`config.mk`:
```
export PLATFORM = ihp-sg13g2
export DESIGN_NAME = write_resp_xbar
export DESIGN_NICKNAME = d
export VERILOG_FILES = /design/src/rtl/vector_cache_pkg.sv /design/src/rtl/wr_rsp_lane_fifo.sv /design/src/rtl/write_resp_xbar.sv
export SDC_FILE = /design/constraint.sdc
export NUM_CORES = 1
export LEC_CHECK = 0
export ABC_AREA = 1
export BUFFER_PORTS_ARGS = -buffer_cell sg13g2_buf_4
export CAP_MARGIN = 20
export CORE_MARGIN = 24
export CORE_UTILIZATION = 55
export CTS_CLUSTER_DIAMETER = 60
export DETAILED_ROUTE_END_ITERATION = 10
export PLACE_DENSITY = 0.79
export SYNTH_ARGS = -nofsm -noshare
export SYNTH_HDL_FRONTEND = slang
export SYNTH_HIERARCHICAL = 1
export SYNTH_SLANG_ARGS = --single-unit
```
`constraint.sdc`:
```
create_clock -name clk -period 2.6 [get_ports clk]
set_input_delay 0.26 -clock clk [delete_from_list [all_inputs] [get_ports clk]]
set_output_delay 0.26 -clock clk [all_outputs]
set_load 0.005 [all_outputs]
```
`src/rtl/vector_cache_pkg.sv`:
```
// Shared vector-cache types: write-response payload, width constants and the 4-way round-robin pick.
package vector_cache_pkg;

    localparam int unsigned TXNID_WIDTH        = 8;
    localparam int unsigned SIDEBAND_WIDTH     = 4;
    localparam int unsigned DB_ENTRY_IDX_WIDTH = 6;
    localparam int unsigned WR_RSP_LANE_NUM    = 4;
    localparam int unsigned WR_RSP_LANE_W      = 2;

    typedef struct packed {
        logic [TXNID_WIDTH-1:0]        txnid;
        logic [SIDEBAND_WIDTH-1:0]     sideband;
        logic [DB_ENTRY_IDX_WIDTH-1:0] db_entry_id;
    } wr_resp_pld_t;

    // First requesting lane at or after ptr, wrapping; returns ptr when nothing requests.
    function automatic logic [WR_RSP_LANE_W-1:0] rr_pick(input logic [WR_RSP_LANE_NUM-1:0] req,
                                                         input logic [WR_RSP_LANE_W-1:0]   ptr);
        logic [WR_RSP_LANE_W-1:0] idx;
        rr_pick = ptr;
        for (int k = WR_RSP_LANE_NUM - 1; k >= 0; k--) begin
            idx = ptr + WR_RSP_LANE_W'(k);
            if (req[idx]) rr_pick = idx;
        end
    endfunction

endpackage

```
`src/rtl/wr_rsp_lane_fifo.sv`:
```
// Per-lane write-response FIFO: registered storage, combinational head, registered ready (not full).
module wr_rsp_lane_fifo
    import vector_cache_pkg::*;
#(
    parameter int unsigned DEPTH = 2
) (
    input  logic         clk,
    input  logic         rst_n,
    input  logic         push,
    input  wr_resp_pld_t push_data,
    input  logic         pop,
    output logic         rdy,
    output logic         empty_c,
    output wr_resp_pld_t head_c
);

    localparam int unsigned PTR_W = (DEPTH > 1) ? $clog2(DEPTH) : 1;
    localparam int unsigned CNT_W = $clog2(DEPTH + 1);

    wr_resp_pld_t     mem [DEPTH];
    logic [PTR_W-1:0] wr_ptr;
    logic [PTR_W-1:0] rd_ptr;
    logic [CNT_W-1:0] count;
    logic [CNT_W-1:0] count_nxt;

    function automatic logic [PTR_W-1:0] ptr_inc(input logic [PTR_W-1:0] p);
        return (p == PTR_W'(DEPTH - 1)) ? '0 : p + PTR_W'(1);
    endfunction

    always_comb begin
        count_nxt = count + CNT_W'(push) - CNT_W'(pop);
    end

    // Ready is held low through reset and tracks the post-update occupancy afterwards.
    always_ff @(posedge clk or negedge rst_n) begin
        if (!rst_n) begin
            wr_ptr <= '0;
            rd_ptr <= '0;
            count  <= '0;
            rdy    <= 1'b0;
        end else begin
            if (push) wr_ptr <= ptr_inc(wr_ptr);
            if (pop)  rd_ptr <= ptr_inc(rd_ptr);
            count <= count_nxt;
            rdy   <= (count_nxt != CNT_W'(DEPTH));
        end
    end

    always_ff @(posedge clk) begin
        if (push) mem[wr_ptr] <= push_data;
    end

    assign empty_c = (count == '0);
    assign head_c  = mem[rd_ptr];

`ifndef SYNTHESIS
    a_no_push_full:  assert property (@(posedge clk) disable iff (!rst_n) push |-> (count != CNT_W'(DEPTH)));
    a_no_pop_empty:  assert property (@(posedge clk) disable iff (!rst_n) pop |-> (count != '0));
`endif

endmodule

```
`src/rtl/write_resp_xbar.sv`:
```
// Write-completion return crossbar: 4 lane FIFOs -> W_REQ_NUM requesters, RR per requester, WDB dealloc.
// Optional per-requester handshake counters with `WR_RESP_PERF_CNT_EN.
module write_resp_xbar
    import vector_cache_pkg::*;
#(
    parameter int unsigned W_REQ_NUM  = 8,
    parameter int unsigned FIFO_DEPTH = 2
) (
    input  logic                                          clk,
    input  logic                                          rst_n,
    input  logic [3:0]                                    wr_rsp_in_vld,
    output logic [3:0]                                    wr_rsp_in_rdy,
    input  wr_resp_pld_t [3:0]                            wr_rsp_in_pld,
    output logic [W_REQ_NUM-1:0]                          wr_rsp_vld,
    input  logic [W_REQ_NUM-1:0]                          wr_rsp_rdy,
    output logic [W_REQ_NUM-1:0][TXNID_WIDTH-1:0]         wr_rsp_txnid,
    output logic [W_REQ_NUM-1:0][SIDEBAND_WIDTH-1:0]      wr_rsp_sideband,
    output logic [3:0]                                    dealloc_vld,
    output logic [3:0][DB_ENTRY_IDX_WIDTH-1:0]            dealloc_idx
`ifdef WR_RESP_PERF_CNT_EN
    ,
    output logic [W_REQ_NUM-1:0][31:0]                    wr_rsp_cnt
`endif
);

    localparam int unsigned DEST_W = $clog2(W_REQ_NUM);

    logic [3:0]                          lane_push;
    logic [3:0]                          lane_pop;
    logic [3:0]                          lane_empty;
    wr_resp_pld_t [3:0]                  head;
    logic [3:0][DEST_W-1:0]              dest;

    logic [W_REQ_NUM-1:0][3:0]           req;
    logic [W_REQ_NUM-1:0]                any_req;
    logic [W_REQ_NUM-1:0]                hs;
    logic [W_REQ_NUM-1:0][1:0]           grant;
    logic [W_REQ_NUM-1:0][1:0]           rr_ptr;
    logic [W_REQ_NUM-1:0]                lock_vld;
    logic [W_REQ_NUM-1:0][1:0]           lock_lane;

    assign lane_push = wr_rsp_in_vld & wr_rsp_in_rdy;

    for (genvar i = 0; i < 4; i++) begin : g_lane
        wr_rsp_lane_fifo #(.DEPTH(FIFO_DEPTH)) u_fifo (
            .clk       (clk),
            .rst_n     (rst_n),
            .push      (lane_push[i]),
            .push_data (wr_rsp_in_pld[i]),
            .pop       (lane_pop[i]),
            .rdy       (wr_rsp_in_rdy[i]),
            .empty_c   (lane_empty[i]),
            .head_c    (head[i])
        );
        assign dest[i] = head[i].txnid[DEST_W-1:0];
    end

    // Per-requester arbitration; a stalled grant stays locked so the payload cannot change under vld.
    always_comb begin
        req             = '0;
        any_req         = '0;
        hs              = '0;
        grant           = '0;
        lane_pop        = '0;
        wr_rsp_vld      = '0;
        wr_rsp_txnid    = '0;
        wr_rsp_sideband = '0;
        for (int j = 0; j < W_REQ_NUM; j++) begin
            for (int i = 0; i < 4; i++) begin
                req[j][i] = !lane_empty[i] && (dest[i] == DEST_W'(j));
            end
            any_req[j] = |req[j];
            grant[j]   = lock_vld[j] ? lock_lane[j] : rr_pick(req[j], rr_ptr[j]);
            hs[j]      = any_req[j] && wr_rsp_rdy[j];
            wr_rsp_vld[j]      = any_req[j];
            wr_rsp_txnid[j]    = head[grant[j]].txnid;
            wr_rsp_sideband[j] = head[grant[j]].sideband;
            if (hs[j]) lane_pop[grant[j]] = 1'b1;
        end
    end

    always_ff @(posedge clk or negedge rst_n) begin
        if (!rst_n) begin
            rr_ptr      <= '0;
            lock_vld    <= '0;
            lock_lane   <= '0;
            dealloc_vld <= '0;
            dealloc_idx <= '0;
        end else begin
            for (int j = 0; j < W_REQ_NUM; j++) begin
                if (hs[j]) rr_ptr[j] <= grant[j] + 2'd1;
                lock_vld[j]  <= any_req[j] && !wr_rsp_rdy[j];
                lock_lane[j] <= grant[j];
            end
            dealloc_vld <= lane_pop;
            for (int i = 0; i < 4; i++) begin
                if (lane_pop[i]) dealloc_idx[i] <= head[i].db_entry_id;
            end
        end
    end

`ifdef WR_RESP_PERF_CNT_EN
    always_ff @(posedge clk or negedge rst_n) begin
        if (!rst_n) begin
            wr_rsp_cnt <= '0;
        end else begin
            for (int j = 0; j < W_REQ_NUM; j++) begin
                if (hs[j]) wr_rsp_cnt[j] <= wr_rsp_cnt[j] + 32'd1;
            end
        end
    end
`else
    // Counters and their port are absent in this build.
`endif

`ifndef SYNTHESIS
    // Tracks WDB entries sitting in any lane FIFO so a duplicate id is flagged at push time.
    logic [(1 << DB_ENTRY_IDX_WIDTH)-1:0] db_busy;

    always_ff @(posedge clk or negedge rst_n) begin
        if (!rst_n) begin
            db_busy <= '0;
        end else begin
            for (int i = 0; i < 4; i++) begin
                if (lane_pop[i])  db_busy[head[i].db_entry_id] <= 1'b0;
                if (lane_push[i]) db_busy[wr_rsp_in_pld[i].db_entry_id] <= 1'b1;
            end
        end
    end

    for (genvar i = 0; i < 4; i++) begin : g_chk
        a_db_unique: assert property (@(posedge clk) disable iff (!rst_n)
            lane_push[i] |-> !db_busy[wr_rsp_in_pld[i].db_entry_id]);
    end

    a_req_pow2: assert property (@(posedge clk)
        (W_REQ_NUM >= 2) && ((W_REQ_NUM & (W_REQ_NUM - 1)) == 0));
`endif

endmodule

```
==> results of run 1 <==
==> cells in the mapped netlist (all sizes together) <==
cell      n
nand2b   16
dfrbpq  232
nand4    21
nand3b    1
nor3      1
xor2     18
a22oi   130
nor2     92
o21ai   181
mux2     72
a21oi    68
and2      5
or4       1
nor2b    10
tiehi     4
xnor2     7
nand3   169
a21o      1
inv     180
and3      3
buf     143
nand2   622
==> worst reg2reg max path: cells and delay by family, from the launching register on <==
kind	cells	stage delay, ns
XOR/XNOR	1	0.16
flip-flops	1	0.22
buffers and inverters	3	0.27
AND/OR/NAND/NOR	18	1.70
multiplexers	1	0.19
==> layer usage <==
layer   part of all wire  up-vias  GRT usage  routed length, um
Metal1                 -     7807          -                  -
Metal2              0.47     7744      0.310              37600
Metal3              0.40     1386      0.187              32100
Metal4              0.13       74     0.0128              10100
Metal5            0.0087        -    0.00247                699
==> layout make-up <==
cell class              instances  area share
tie cells                     144      0.0284
repair buffers                571       0.193
clock inverters                11     0.00237
clock buffers                  56      0.0637
inverters                     180      0.0289
flip-flops and latches        232       0.309
multi-input cells            1418       0.374
==> sequential cells by signal, indices dropped and copies added, names as in the netlist <==
register	cells
lock_lane	16
g_lane.u_fifo/count	8
lock_vld	8
rr_ptr	16
dealloc_idx	24
g_lane.u_fifo/wr_ptr	4
g_lane.u_fifo/mem	144
g_lane.u_fifo/rd_ptr	4
g_lane.u_fifo/rdy	4
dealloc_vld	4
==> metrics by stage <==
stage	utilization	instances	setup TNS (ns)	hold WS (ns)	instance area (um2)
3_3_place_gp	0.630	2353	0	0.267	30900
2_1_floorplan	-	2117	0	0.256	28700
3_5_place_dp	0.630	2353	0	0.271	30900
6_report	0.749	2612	-3.04	0.0775	36800
4_1_cts	0.692	2466	-0.0571	0.0577	34000
5_1_grt	0.749	2612	-16.08	0.0412	36800
==> repair_timing <==
item	in CTS	in global routing
hold buffers	0	0
pin swaps	32	122
endpoints found under the setup margin	96	115
gates resized for setup	81	313
setup buffers	47	156
==> kinds of logic (layout without fill, tap and decap cells) <==
kind of cell | count (synthesis) | count (layout)
compound gates | 380 | 380
xor+xnor | 25 | 25
buf+inv | 323 | 818
flops | 232 | 232
mux | 72 | 72
other cells | 4 | 144
simple gates | 941 | 941
==> worst paths after layout <==
kind	end	slack, ns	depth (start not counted)
min	lock_vld[7]	0.08	2
min reg2reg	g_lane[0].u_fifo/wr_ptr	0.28	1
max	wr_rsp_sideband[1]	-0.14	15
max reg2reg	g_lane[0].u_fifo/rdy	-0.04	23
max in group asynchronous	dealloc_vld[0]	1.69	4
min in group asynchronous	g_lane[2].u_fifo/rdy	0.19	1
==> impl_results.md, run 1 <==
- Status: finished with violations
- Failing checks: setup timing
- Die area: 74300 um2
- Root Driver: buf_8
- Clk buf depth: 3
- Worst r2r src: g_lane[0].u_fifo/rd_ptr
- Crit-path max FO: 6
- Die height: approximately 270 um
- Max_cap viols: 0
- Post-DRT Antenna Nets: 0
- Post-synthesis register bit count: 232
- Htree depth: 3
- Core area: 49100 um2
- Clock skew: 0.0140 ns
- Via/cell ratio: around 6.5
- Final worst slack: -0.141 ns
- HP Class: primary input to flop
- Starting Density: 0.564
- Compound-Gate Fraction of Synth Area: 0.135
- I/O pin total: around 220
- Routed wire per std cell: 30.8 um
- Clock slew at reported path FFs: 0.03 ns
- Commonest non-fill, non-tap cell in the layout: nand2_1
- Die width: 272 um
- Vias in the first global route: 14885
- Worst skew pair latency: between 0.3 and 0.4 ns
- Initial DRC count: 2044
- Max-fanout violation count: 0
- Final setup vio count: 84
- Critical Path, Cell by Cell: mux2_2, nor2_2, nand3_1, nor2_1, nor2_1, o21ai_1, nand2_1, o21ai_1, inv_2, nand2_2, inv_4, buf_1, a22oi_1, nand3_1, buf_4
- Post-synth top area share: 0.410
- Post-Route WL: 80400 um
- N_taps: 0
- Setup crit start kind: flop
- Num Clock Sinks: 232
- Most frequent cells in the layout: 436 x nand2_1, 251 x buf_1, 228 x dfrbpq_1
- Worst slew margin: 0.879
- Ys Warns: 7
- Post-synth top area cell: dfrbpq_1
- # rows: a little under 60
- Initial antenna violation count: 0
- Crit share post-route: 1.05
- Synth area leaders: dfrbpq_1 41%, nand2_1 15%, o21ai_1 5.9%, nand3_1 5.5%, a22oi_1 5.1%
- Largest net degree at the start of global routing: 9
- Total Routing Usage GR: 0.124
- Critical Path AT: approximately 2.5 ns
- Final min period: 2.74 ns
- Seq/Total Area, Yosys: 0.410
- Share of cells above drive strength 1: 0.271
- 1st-pass router iterations: 5
- Largest family of logic cells by synthesized area: simple AND/OR/NAND/NOR gates
- Simple logic cell fraction of the synthesized area: 0.276
- Hold path start: wr_rsp_rdy[7]
- Avg Cell Area, Syn: 14.0 um2
- CP Class: flop to output pin
- Unrepaired setup endpoints after global routing: true
- Worst Setup End Kind: output pin
- Count of different cell masters after synthesis: 34
- # fillers: 1987
- Layout Area Growth over Synthesis: 32.7%
- Vias: 17011
- Final Hold Vio Count: 0
- I/O Buffers: ~220
- Mux contribution to synthesized area: 0.0471
- N_diodes: 0
- Req. time, crit path: around 2.3 ns
- Routability cong.: between 0.5 and 0.6
- Crit path launch: g_lane[1].u_fifo/rd_ptr
- Max-slew violation count: 0
- Crit-path slowest cell: mux2_2
- Slowest cell delay on critical path: 0.27 ns
- Fmax: between 300 and 400 MHz
- Mapped Area: 27700 um2
- Drc violations: 0
- Cells after Synth: 1977
- Grt ovf: 0
- Delay-heaviest family, CP: simple AND/OR/NAND/NOR gates
- Nets: 2679
- Dpl hpwl: 57400 um
- Worst slack, placed: 0.0345 ns
- Global-route wire length before repair: 107000 um
- Seq. cell area: 11400 um2
- TritonCTS buffer count: 46
- Multi-input logic area: 13800 um2
- XOR/XNOR share of the synthesized area: 0.0131
- Slew @ Worst Pin: 0.304 ns
- CP bufs+invs: 4
- TritonCTS clock tree: done
Power of run 1 is not shown: default switching activity piles up to over one toggle a cycle in this logic, so the estimate is an artifact.
==> inputs of run 2 (changes only) <==
--- a/config.mk
+++ b/config.mk
@@ -12,6 +12,7 @@
 export CORE_UTILIZATION = 55
 export CTS_CLUSTER_DIAMETER = 60
 export DETAILED_ROUTE_END_ITERATION = 10
+export MAX_ROUTING_LAYER = Metal4
 export PLACE_DENSITY = 0.79
 export SYNTH_ARGS = -nofsm -noshare
 export SYNTH_HDL_FRONTEND = slang
==> run 2 against run 1 <==
- the flow still finishes with violations (setup timing)
- global-route usage up 4.8 points
- sequential share of layout area grew 0.25 points
- sequential cell count unchanged
- critical path type unchanged
- first-iteration DRC count rose by 3.1%
- die area stayed put
- non-clock buffer count is 12 lower
- wire length fell by 2.0%
- fmax up 0.93%
==> impl_results.md, run 2 (same netlist as run 1, synthesis figures left out) <==
- Routability cong.: 0.718
- Clk buf depth: 3
- Post-route setup TNS: -1.13 ns
- TritonCTS clock tree: done
- Fmax: 368 MHz
- Clock skew: 0.0147 ns
- CP bufs+invs: 5
- Initial antenna violation count: 0
- Routed wire per std cell: a little over 30 um
- Share of cells above drive strength 1: 0.267
- Hold path start: wr_rsp_rdy[1]
- N_diodes: 0
- Max-fanout violation count: 0
- Most frequent cells in the layout: 440 x nand2_1, 246 x buf_1, 228 x dfrbpq_1
- Grt ovf: 0
- TritonCTS buffer count: 46
- Crit-path max FO: 7
- Worst skew pair latency: 0.32 ns
- 1st-pass router iterations: 8
- I/O Buffers: 221
- Die height: 272 um
- CP Class: flop to output pin
- Starting Density: 0.564
- Biggest regs: g_lane.u_fifo/mem x144, dealloc_idx x24
- Crit share post-route: 1.04
- Root Driver: buf_8
- Max-slew violation count: 0
- Final Hold Vio Count: 0
- Htree depth: 3
- Worst slew margin: 0.876
- Most frequent CP cell: nand3_1
- # rows: 58
- Commonest non-fill, non-tap cell in the layout: nand2_1
- Setup crit start kind: flop
- Worst Setup End Kind: output pin
- Total Routing Usage GR: 0.172
- Unrepaired setup endpoints after global routing: true
- Cts hold-fix bufs: 0
- Critical Path, Cell by Cell: mux2_2, buf_8, inv_8, nor2_2, buf_2, nand3_1, nand2_1, nand2_1, nand2_2, nor2_2, nand3_1, nand3_1, nand2_2, buf_1, o21ai_1, nand3_1, buf_4
- Clock slew at reported path FFs: 0.03 ns
- Slew @ Worst Pin: 0.311 ns
- Drc violations: 0
- Final worst slack: -0.116 ns
- I/O pin total: 222
- Hold EP: lock_vld[1]
- Status: finished with violations
- Via/cell ratio: 6.45
- R2R Setup Slk: -0.02 ns
- Depth of the worst register-to-register path: 20
- Die width: around 270 um
- Die area: 74300 um2
- Slowest cell delay on critical path: 0.25 ns
- Dpl hpwl: between 50000 and 60000 um
- Nets: 2667
- N_taps: 0
- Worst r2r src: g_lane[1].u_fifo/rd_ptr
- Delay-heaviest family, CP: simple AND/OR/NAND/NOR gates
- Layout Area Growth over Synthesis: 31.6%
- HP Class: primary input to flop
- Max reg flops: 144
- Vias in the first global route: between 10000 and 15000
- Initial DRC count: 2108
- Crit-path slowest cell: nand3_1
- Worst slack, placed: ~0.035 ns
- Placed cell area: 30900 um2
- Req. time, crit path: about 2.3 ns
- Final min period: 2.72 ns
- Core area: 49100 um2
- Critical Path AT: between 2 and 2.5 ns
- Post-DRT Antenna Nets: 0
- Vias: around 17000
- Design area: 36500 um2
- Most flop-heavy register: g_lane.u_fifo/mem
- Largest net degree at the start of global routing: 9
- Final setup vio count: 29
- Failing checks: setup timing
- WHS Path Cells: 2
- Global-route wire length before repair: 107000 um
- Worst R2R End: g_lane[3].u_fifo/count[1]
- Post-Route WL: 78800 um
- Max_cap viols: 0
- Num Clock Sinks: 232
run 2: routing by layer:
metal	vias to the layer above	wire, um	track usage	share of wire
Metal4	0	9820	0.0146	0.12
Metal1	7771	-	-	-
Metal3	1357	32400	0.189	0.41
Metal2	7648	36600	0.307	0.46
Metal5	-	0	-	0
run 2: cell type report:
type                    count  area (um2)
tie cells                 144        1050
multi-input cells        1418       13700
fillers                  2049       12700
flip-flops and latches    232       11400
repair buffers            559        6840
inverters                 180        1060
clock inverters            11        87.1
clock buffers              56        2340
run 2: how the worst max path moves through the flow:
stage,startpoint,to,slack [ns],cells past startpoint
floorplan,g_lane[3].u_fifo/rd_ptr,g_lane[0].u_fifo/count[1],0.44,22
global placement,g_lane[2].u_fifo/rd_ptr,wr_rsp_sideband[23],0.03,16
detailed placement,g_lane[2].u_fifo/rd_ptr,wr_rsp_sideband[23],0.03,16
CTS,g_lane[2].u_fifo/rd_ptr,wr_rsp_sideband[23],-0.04,16
global route,g_lane[2].u_fifo/rd_ptr,wr_rsp_txnid[43],-0.23,18
finish,g_lane[0].u_fifo/rd_ptr,wr_rsp_sideband[23],-0.12,17
run 2: per-stage QoR:
step,util,std cells,hold WS [ns]
2_1_floorplan,-,2117,0.256
3_3_place_gp,0.630,2353,0.267
3_5_place_dp,0.630,2353,0.271
4_1_cts,0.692,2466,0.0577
5_1_grt,0.743,2600,0.0418
6_report,0.743,2600,0.0761
run 2: repair_timing:
item | CTS | global route
gates resized for setup | 81 | 293
cloned | 0 | 0
setup endpoints to repair | 96 | 114
pin swaps | 32 | 125
setup buffers | 47 | 143
run 2: worst register-to-register path, stage delays in order, from the launching register on:
cell and delay [ns]:
dfrbpq_2 0.21, mux2_2 0.28, nor2_2 0.17, nand3_1 0.19, nor2_1 0.10, nor2_1 0.06
o21ai_1 0.11, nand2_1 0.07, o21ai_1 0.13, buf_1 0.16, nor2_2 0.07, buf_2 0.09
buf_1 0.08, nand2_2 0.03, nand2_2 0.07, nor2_2 0.12, nand2_2 0.15, xnor2_1 0.16
nor2_1 0.08, nand2_1 0.08, and2_1 0.08
Power of run 2 is left out for the same reason.
==> inputs of run 3 (changes only) <==
--- a/config.mk
+++ b/config.mk
@@ -5,7 +5,6 @@
 export SDC_FILE = /design/constraint.sdc
 export NUM_CORES = 1
 export LEC_CHECK = 0
-export ABC_AREA = 1
 export BUFFER_PORTS_ARGS = -buffer_cell sg13g2_buf_4
 export CAP_MARGIN = 20
 export CORE_MARGIN = 24
==> run 3 against run 2 <==
- the flow now finishes without violations
- critical path depth is 5 lower
- final area is 14% lower
- clock skew fell by 0.0073 ns
- critical endpoint is now wr_rsp_txnid[27]
- sequential share of layout area up 5.2 points
==> impl_results.md, run 3 <==
- Post-synth top area cell: dfrbpq_1
- Post-synthesis register bit count: 232
- N_taps: 0
- Crit share post-route: 0.976
- Initial DRC count: 866
- Hold path start: wr_rsp_rdy[5]
- Critical Path AT: 2.28 ns
- Routability cong.: 0.707
- HP Class: primary input to flop
- Biggest regs: g_lane.u_fifo/mem x144, dealloc_idx x24
- Final setup vio count: 0
- Worst Setup End Kind: output pin
- TritonCTS buffer count: 41
- Max_cap viols: 0
- Compound-Gate Fraction of Synth Area: 0.0496
- Clock skew: 0.00744 ns
- Die height: 264 um
- Most frequent cells in the layout: 233 x buf_4, 229 x dfrbpq_1, 202 x mux2_1
- Setup crit start kind: flop
- Post-Route WL: 60500 um
- Most frequent cell after synthesis: dfrbpq_1
- Simple logic cell fraction of the synthesized area: 0.0935
- Post-synth top area share: 0.441
- Via/cell ratio: 6.73
- Post-DRT Antenna Nets: 0
- Mux contribution to synthesized area: 0.318
- Htree depth: 3
- Req. time, crit path: 2.34 ns
- Largest net degree at the start of global routing: 9
- CP Class: flop to output pin
- Die width: 264 um
- Depth of the worst register-to-register path: 17
- Most flop-heavy register: g_lane.u_fifo/mem
- Final min period: 2.54 ns
- Status: completed
- Max-slew violation count: 0
- Post-Layout Cell Count: 1576
- Synth area leaders: dfrbpq_1 44%, mux2_1 15%, mux4_1 14%, buf_8 2.7%, mux2_2 2.5%
- Avg Cell Area, Syn: 22.5 um2
- Fmax: 394 MHz
- 1st-pass router iterations: 5
- Starting Density: 0.563
- Clock slew at reported path FFs: 0.02 ns
- Final Core Density: 0.684
- TritonCTS clock tree: done
- I/O pin total: 222
- Largest family of logic cells by synthesized area: multiplexers
- Global-route wire length before repair: 86900 um
- Dpl hpwl: slightly below 50000 um
- Ys Warns: 7
- Mapped Area: 25800 um2
- Total Routing Usage GR: 0.155
- WHS Path Cells: 2
- # rows: 56
- Worst slew margin: 0.868
- Synth top cells by count: 232 x dfrbpq_1, 214 x mux2_1, 96 x mux4_1
- Vias in the first global route: 10612
- Nets: 1653
- Crit-path max FO: 8
- I/O Buffers: 221
- Die area: ~70000 um2
- XOR/XNOR share of the synthesized area: 0.0152
- Share of cells above drive strength 1: 0.256
- Cts hold-fix bufs: 0
- Count of different cell masters after synthesis: 37
- Clk buf depth: 3
- # fillers: 1963
- Placed insts: 1492
- Worst skew pair latency: 0.29 ns
- Drc violations: 0
- Seq. cell area: 11400 um2
- N_diodes: 0
- Post-route setup TNS: 0 ns
- R2R Setup Slk: 0.09 ns
- Worst r2r src: g_lane[0].u_fifo/rd_ptr
- Core area: 45700 um2
- Max-fanout violation count: 0
- Slew @ Worst Pin: 0.332 ns
- Grt ovf: 0
- Initial antenna violation count: 0
- Max reg flops: approximately 140
- Multi-input logic area: 12300 um2
- Worst R2R End: g_lane[0].u_fifo/count[1]
- Vias: 10599
- Predominant post-synthesis flop cell: dfrbpq_1
- Num Clock Sinks: 232
- Routed wire per std cell: 38.4 um
- Root Driver: buf_8
- Commonest non-fill, non-tap cell in the layout: buf_4
- Seq/Total Area, Yosys: 0.441
- Hold EP: lock_vld[5]
- Final Hold Vio Count: 0
- Cells after Synth: 1147
- Layout Area Growth over Synthesis: 21.4%
[run 3: cell count changes in the layout (fill, tap and decap cells not counted), sizes merged, moves of 26 or more]
cell / change
buf: -189
inv: -156
a21oi: -45
mux4: +96
a22oi: -109
nand3: -138
and2: +26
nor2: -66
mux2: +174
o21ai: -129
nand2: -571
[run 3: worst max path at each step]
stage,startpoint,end,depth (start not counted)
floorplan,g_lane[0].u_fifo/rd_ptr,g_lane[3].u_fifo/count[1],18
global placement,g_lane[1].u_fifo/rd_ptr,wr_rsp_txnid[63],11
detailed placement,g_lane[3].u_fifo/rd_ptr,g_lane[1].u_fifo/count[1],14
CTS,g_lane[3].u_fifo/rd_ptr,wr_rsp_sideband[27],10
global route,g_lane[0].u_fifo/rd_ptr,g_lane[0].u_fifo/count[1],17
finish,g_lane[0].u_fifo/rd_ptr,wr_rsp_txnid[27],12
[run 3: timing repair]
item,4_1_cts,5_1_grt
pin swaps,4,15
endpoints found under the hold margin,0,0
resized for setup,32,43
endpoints found under the setup margin,77,123
setup buffers,8,25
[run 3: critical path, cell delays in order, from the launching register on]
cell and delay (ns):
dfrbpq_2 0.21, mux2_2 0.18, buf_1 0.14, nor2_2 0.11
buf_1 0.08, a22oi_1 0.14, o21ai_1 0.10, a21o_1 0.13
o21ai_1 0.22, buf_2 0.16, buf_1 0.16, mux4_1 0.27
buf_4 0.08
[run 3: cell type report]
cell class,instances,area share
inverter,29,0.00522
tie,144,0.0334
timing repair buffer,380,0.145
clock buffer,46,0.0577
multi-input combinational,739,0.394
sequential,232,0.364
clock inverter,6,0.00110
[run 3: logic make-up (layout without fill, tap and decap cells)]
| logic type | after synthesis | in the layout |
|---|---|---|
| flip-flops | 232 | 232 |
| buffers and inverters | 172 | 461 |
| XOR/XNOR | 27 | 27 |
| AND/OR/NAND/NOR | 247 | 247 |
| other | 4 | 144 |
| multiplexers | 342 | 342 |
| AO/OA/AOI/OAI | 123 | 123 |
[run 3: metal layers]
layer / track usage / vias up / wire length, um
Metal1: - / 5164 / -
Metal2: 0.285 / 4894 / 31100
Metal3: 0.166 / 541 / 25200
Metal4: 0.00977 / 0 / 4170
Metal5: - / - / 0
[run 3: through the flow]
stage / setup WS [ns] / hold WS, ns / area, um2
after floorplan: 0.410 / 0.263 / 26800
after global placement: 0.0474 / 0.275 / 29000
after detailed placement: -0.0493 / 0.284 / 29000
after CTS: 0.000768 / 0.0714 / 30900
after global routing: -0.0589 / 0.0583 / 31300
final: 0.0622 / 0.0946 / 31300
Power of run 3 is left out for the same reason.
